[src/rtl/fmdll_div_ctrl.sv]
// rtl/fmdll_div_ctrl.sv - FMDLL feedback divide-by-N sequencer with glitch-free N reprogramming
module fmdll_div_ctrl #(
    parameter int NW             = 4,
    parameter int DEFAULT_N      = 8,
    parameter int SETTLE_PERIODS = 4
) (
    input  logic          clk_out,
    input  logic          rst_n,
    input  logic          en,
    input  logic          n_req_valid,
    input  logic [NW-1:0] n_req_val,
    output logic          n_req_ready,
    output logic [NW-1:0] n_active,
    output logic [NW-1:0] n_counter,
    output logic          div_n,
    output logic          period_start,
    output logic          pd_enable,
    output logic          settling,
    output logic          cfg_err
);

    typedef enum logic [1:0] {
        IDLE   = 2'd0,
        SETTLE = 2'd1,
        RUN    = 2'd2
    } state_t;

    localparam logic [NW-1:0] DEF_N       = NW'(DEFAULT_N);
    localparam logic [NW-1:0] ONE_N       = NW'(1);
    localparam logic [NW-1:0] MIN_N       = NW'(2);
    localparam logic [3:0]    SETTLE_INIT = 4'(SETTLE_PERIODS);

    state_t        state_q, state_d;
    logic [NW-1:0] n_active_q, n_active_d;
    logic [NW-1:0] cnt_q, cnt_d;
    logic [NW-1:0] pending_n_q, pending_n_d;
    logic          pending_q, pending_d;
    logic          div_n_q, div_n_d;
    logic          cfg_err_q, cfg_err_d;
    logic [3:0]    settle_cnt_q, settle_cnt_d;
    logic          wrap;

    assign wrap = (state_q != IDLE) && (cnt_q == n_active_q - ONE_N);

    always_comb begin
        state_d      = state_q;
        n_active_d   = n_active_q;
        cnt_d        = cnt_q;
        pending_n_d  = pending_n_q;
        pending_d    = pending_q;
        settle_cnt_d = settle_cnt_q;
        div_n_d      = 1'b1;
        cfg_err_d    = 1'b0;

        if (!en) begin
            state_d = IDLE;
            cnt_d   = '0;
        end else begin
            case (state_q)
                IDLE: begin
                    state_d      = SETTLE;
                    cnt_d        = '0;
                    settle_cnt_d = SETTLE_INIT;
                end
                default: begin
                    cnt_d   = wrap ? '0 : cnt_q + ONE_N;
                    div_n_d = !wrap;
                    if (wrap) begin
                        if (pending_q) begin
                            state_d      = SETTLE;
                            settle_cnt_d = SETTLE_INIT;
                        end else if (state_q == SETTLE) begin
                            if (settle_cnt_q == 4'd1) begin
                                state_d = RUN;
                            end else begin
                                settle_cnt_d = settle_cnt_q - 4'd1;
                            end
                        end
                    end
                end
            endcase
        end

        // A new N only lands on a period boundary, or any time the divider is stopped.
        if (pending_q && ((state_q == IDLE) || (wrap && en))) begin
            n_active_d = pending_n_q;
            pending_d  = 1'b0;
        end

        if (n_req_valid && !pending_q) begin
            if (n_req_val < MIN_N) begin
                cfg_err_d = 1'b1;
            end else begin
                pending_d   = 1'b1;
                pending_n_d = n_req_val;
            end
        end
    end

    always_ff @(posedge clk_out or negedge rst_n) begin
        if (!rst_n) begin
            state_q      <= IDLE;
            n_active_q   <= DEF_N;
            cnt_q        <= '0;
            pending_n_q  <= '0;
            pending_q    <= 1'b0;
            div_n_q      <= 1'b1;
            cfg_err_q    <= 1'b0;
            settle_cnt_q <= SETTLE_INIT;
        end else begin
            state_q      <= state_d;
            n_active_q   <= n_active_d;
            cnt_q        <= cnt_d;
            pending_n_q  <= pending_n_d;
            pending_q    <= pending_d;
            div_n_q      <= div_n_d;
            cfg_err_q    <= cfg_err_d;
            settle_cnt_q <= settle_cnt_d;
        end
    end

    assign n_req_ready  = !pending_q;
    assign n_active     = n_active_q;
    assign n_counter    = cnt_q;
    assign div_n        = div_n_q;
    assign period_start = (state_q != IDLE) && (cnt_q == '0);
    assign pd_enable    = (state_q == RUN);
    assign settling     = (state_q == SETTLE);
    assign cfg_err      = cfg_err_q;

endmodule

[config.mk]
export PLATFORM = asap7
export DESIGN_NAME = fmdll_div_ctrl
export DESIGN_NICKNAME = d
export VERILOG_FILES = /design/src/rtl/fmdll_div_ctrl.sv
export SDC_FILE = /design/constraint.sdc
export NUM_CORES = 1
export LEC_CHECK = 0
export BUFFER_PORTS_ARGS = -buffer_cell BUFx2_ASAP7_75t_R
export CORE_ASPECT_RATIO = 0.6
export CORE_UTILIZATION = 50
export CORNER = BC
export CTS_CLUSTER_SIZE = 28
export DETAILED_ROUTE_END_ITERATION = 16
export GPL_TIMING_DRIVEN = 0
export PLACE_DENSITY = 0.75
export SLEW_MARGIN = 10
export SYNTH_ARGS = -nofsm -noshare
export SYNTH_HDL_FRONTEND = slang
export SYNTH_SLANG_ARGS = --single-unit
[constraint.sdc]
# times in ps, capacitances in fF
create_clock -name clk_out -period 410 [get_ports clk_out]
set_clock_uncertainty 20 [all_clocks]
set_input_delay 0 -clock clk_out [delete_from_list [all_inputs] [get_ports clk_out]]
set_output_delay 0 -clock clk_out [all_outputs]
set_load 0.5 [all_outputs]
==> results.md <==
* Outcome: complete, no violations
* Post-Synthesis Mean Instance Area at 0.146 µm²
* Die area at 63.2 µm²
* Number of unique standard cell types used by synthesis at 28
* Cells on Worst Hold Path at 6
* Clock tree from TritonCTS: built
* Clk slew on worst S/H paths at 30 ps
* Worst min-delay path startpoint: n_req_val[0]
* Worst-margin pin slew at 71.5 ps
* Gpl congestion at 0.511
* Cells after synthesis at 119
* CTS max path bufs at 2
* Startpoint type of the worst setup path: flip-flop
* Non-filler instance count after layout at 227
* Yosys warning count at 1
* Half-perimeter wire length after detailed placement at 245 µm
* Y dimension of the die at between 6 and 7 µm
* Total clock buffers created by CTS at 3
* Row Count at 16
* Max-Cap Viols at 0
* Most frequent cells in the layout: 56 x BUFx2_ASAP7_75t_R, 21 x INVx1_ASAP7_75t_R, 21 x DFFASRHQNx1_ASAP7_75t_R, 21 x TIEHIx1_ASAP7_75t_R, 14 x NAND2x1_ASAP7_75t_R
* CORE AREA at 32.7 µm²
* Post-synthesis cell area at 17.4 µm²
* Vias in the first global route at 1325
* Global-route wire length before repair at 587 µm
* Relative contribution of combinational cells to total power at 0.433
* Reg-to-reg startpoint: state_q[1]
* Pin count of the biggest net entering global routing at 22
* Top achievable clock speed at 4110 MHz
* Drt first-iter violations at 22
* Main combinational cell family by area after synthesis: simple AND/OR/NAND/NOR gates
* Post-CTS repair timing setup buffer count at 0
* Clock latency on the worst-skew pair at 36 ps
* Ports placed on the boundary at 22
* Root buf cell: BUFx2_ASAP7_75t_R
* DIE WIDTH at 9.62 µm
* Data arrival time of the critical path at 248 ps
* Detailed-route wire length per cell at ~1.6 µm
* Starting Density at 0.533
* Reg2reg end: n_active[3]
* Area fraction in compound gates after synthesis at 0.172
* Power density cells at 11100 nW/µm²
* Setup repair after global routing missed its margin: no
* Clock network fraction of total power at 0.148
* Setup Total Neg Slack at 0 ps
* Post-synthesis to final-layout area growth at 33.9%
* Most common cell after layout, fill and taps aside: BUFx2_ASAP7_75t_R
* Final core occ at 0.714
* CTS sink count at 21
* Post-route antenna net violation count at 0
* Count of final hold-check violations at 0
* Number of vias per cell at between 6 and 7
* Leakage component of the power at 12.0 nW
* Largest vdd supply drop at 2.87 mV
* Hold worst-path end: pending_n_q[0]
* Hold slack at 2.23 ps
* Share of the cycle needed by the critical path after routing at 0.594
* Simple-Gate Fraction of Synth Area at 0.247
* Diode count at 0
* Number of cells in the design after placement at 191
* Internal power at around 0.00016 W
* Detailed-route DRC error count at 0
* Relative slew slack at 0.777
* Sum of routed wire length over all layers at 352 µm
* Count of final max-slew check failures at 0
* Detailed-route via count at between 1000 and 1500
* Register-to-register setup slack at 167 ps
* Switching pwr at 0.0000960 W
* Maximum fanout along the worst path at 9
* Total GRT Usage at 0.0754
* Count of buffers from port buffering at 20
* Drt first pass iters at 4
* Xor-xnor portion of the synthesized cell area at 0.0561
* Post-synthesis adder-cell area fraction at 0
* Relative contribution of sequential cells to total power at 0.419
* Critical path class: flip-flop to flip-flop
* Fraction of layout instances using a drive strength above 1 at 0.477
* Critical path endpoint category: flip-flop
* Overflow left after global routing at 0
* Sequential-to-total area share from yosys stat at 0.457
* Switching part of the total at 0.372
* Number of setup violations in the final report at 0
* Required @ worst endpoint at just over 400 ps
* H-tree level count at 1
* Flip-flop and latch count after synthesis at 21
* Class of the most critical hold timing path: input pin to flip-flop
* Shortest period the worst path allows at 243 ps
* Number of cells traversed by the worst register-to-register path at 6
* Layout Nets at 204
==> worst max-delay path by stage <==
| stage | from | end | slack (ps) | depth (start not counted) |
|---|---|---|---|---|
| 5_1_grt | state_q[1] | n_active[3] | 163 | 6 |
| 3_3_place_gp | state_q[1] | n_active[3] | 175 | 6 |
| 6_report | state_q[1] | n_active[3] | 167 | 6 |
| 2_1_floorplan | state_q[1] | n_active[0] | 185 | 6 |
| 3_5_place_dp | state_q[1] | n_active[2] | 174 | 6 |
| 4_1_cts | state_q[1] | n_active[3] | 170 | 6 |
==> metal layers <==
layer	global-route usage	part of all wire	wire length [µm]	vias up
M6	0	0	0	0
M2	0.162	0.35	123	760
M4	0.0319	0.11	39	18
M7	0	0	0	-
M3	0.155	0.51	178	99
M1	-	-	-	528
M5	0.0199	0.031	11	0
==> power by group through the flow <==
stage / registers, W / logic, W / clock network, W
after floorplan: 0.000107 / 0.0000784 / 0
after global placement: 0.000109 / 0.0000969 / 0
after detailed placement: 0.000110 / 0.0000989 / 0
after CTS: 0.000108 / 0.000111 / 0.0000379
after global routing: 0.000110 / 0.000116 / 0.0000399
final: 0.000108 / 0.000112 / 0.0000382
==> worst max-delay path, stage by stage, from the launching register on <==
cell and delay, ps:
DFFASRHQNx1_ASAP7_75t_R 64, INVx1_ASAP7_75t_R 20, OA222x2_ASAP7_75t_R 28, AND5x2_ASAP7_75t_R 39, AO32x1_ASAP7_75t_R 26, BUFx6f_ASAP7_75t_R 16, OA21x2_ASAP7_75t_R 16
==> repair_timing <==
item,in CTS,in global routing
hold endpoints to repair,38,0
resized for setup,0,0
hold buffers,32,0
==> synth_stat cells, drive strengths merged <==
library cell  instances  share of area
AND2                 12          0.060
AND3                  5          0.032
AND4                  2          0.012
AND5                  3          0.040
AO21                  2          0.010
AO22                  1         0.0084
AO32                  5          0.034
AOI21                 3          0.020
BUF                   2          0.013
DFFASRHQN            21           0.46
INV                  21          0.053
NAND2                14          0.070
NOR2                  1         0.0050
OA21                  7          0.041
OA211                 4          0.027
OA222                 1          0.010
OAI21                 2          0.013
OAI22                 1         0.0084
OR2                   1         0.0050
OR3                   4          0.023
TIEHI                 1         0.0025
XNOR2                 3          0.028
XOR2                  3          0.028
==> flip-flops by register name, summed over array words and instances (netlist names) <==
signal / cells
n_active: 4
n_counter: 4
pending_n_q: 4
settle_cnt_q: 4
state_q: 2
cfg_err: 1
div_n: 1
pending_q: 1
==> metrics by stage <==
| step | setup slack, ps | power, W | instance area, µm² |
|---|---|---|---|
| after floorplan | 185 | 0.000186 | 18.3 |
| after global placement | 175 | 0.000206 | 20.7 |
| after detailed placement | 174 | 0.000209 | 20.7 |
| after CTS | 170 | 0.000257 | 23.3 |
| after global routing | 163 | 0.000266 | 23.3 |
| final | 167 | 0.000258 | 23.3 |
==> logic make-up after synthesis <==
family | count (synthesis)
AND/OR/NAND/NOR | 42
other | 1
XOR/XNOR | 6
flip-flops | 21
buffers and inverters | 23
AO/OA/AOI/OAI | 26
==> cell type report <==
cell class / count / area, µm²
Fill cell: 154 / 9.35
Multi-Input combinational cell: 74 / 8.27
Sequential cell: 21 / 7.96
Timing Repair Buffer: 52 / 3.79
Tap cell: 32 / 0.933
Inverter: 21 / 0.919
Tie cell: 21 / 0.919
Clock buffer: 3 / 0.219
Buffer: 2 / 0.219
Clock inverter: 1 / 0.0875
No activity file was read; power rests on OpenSTA's default activity.
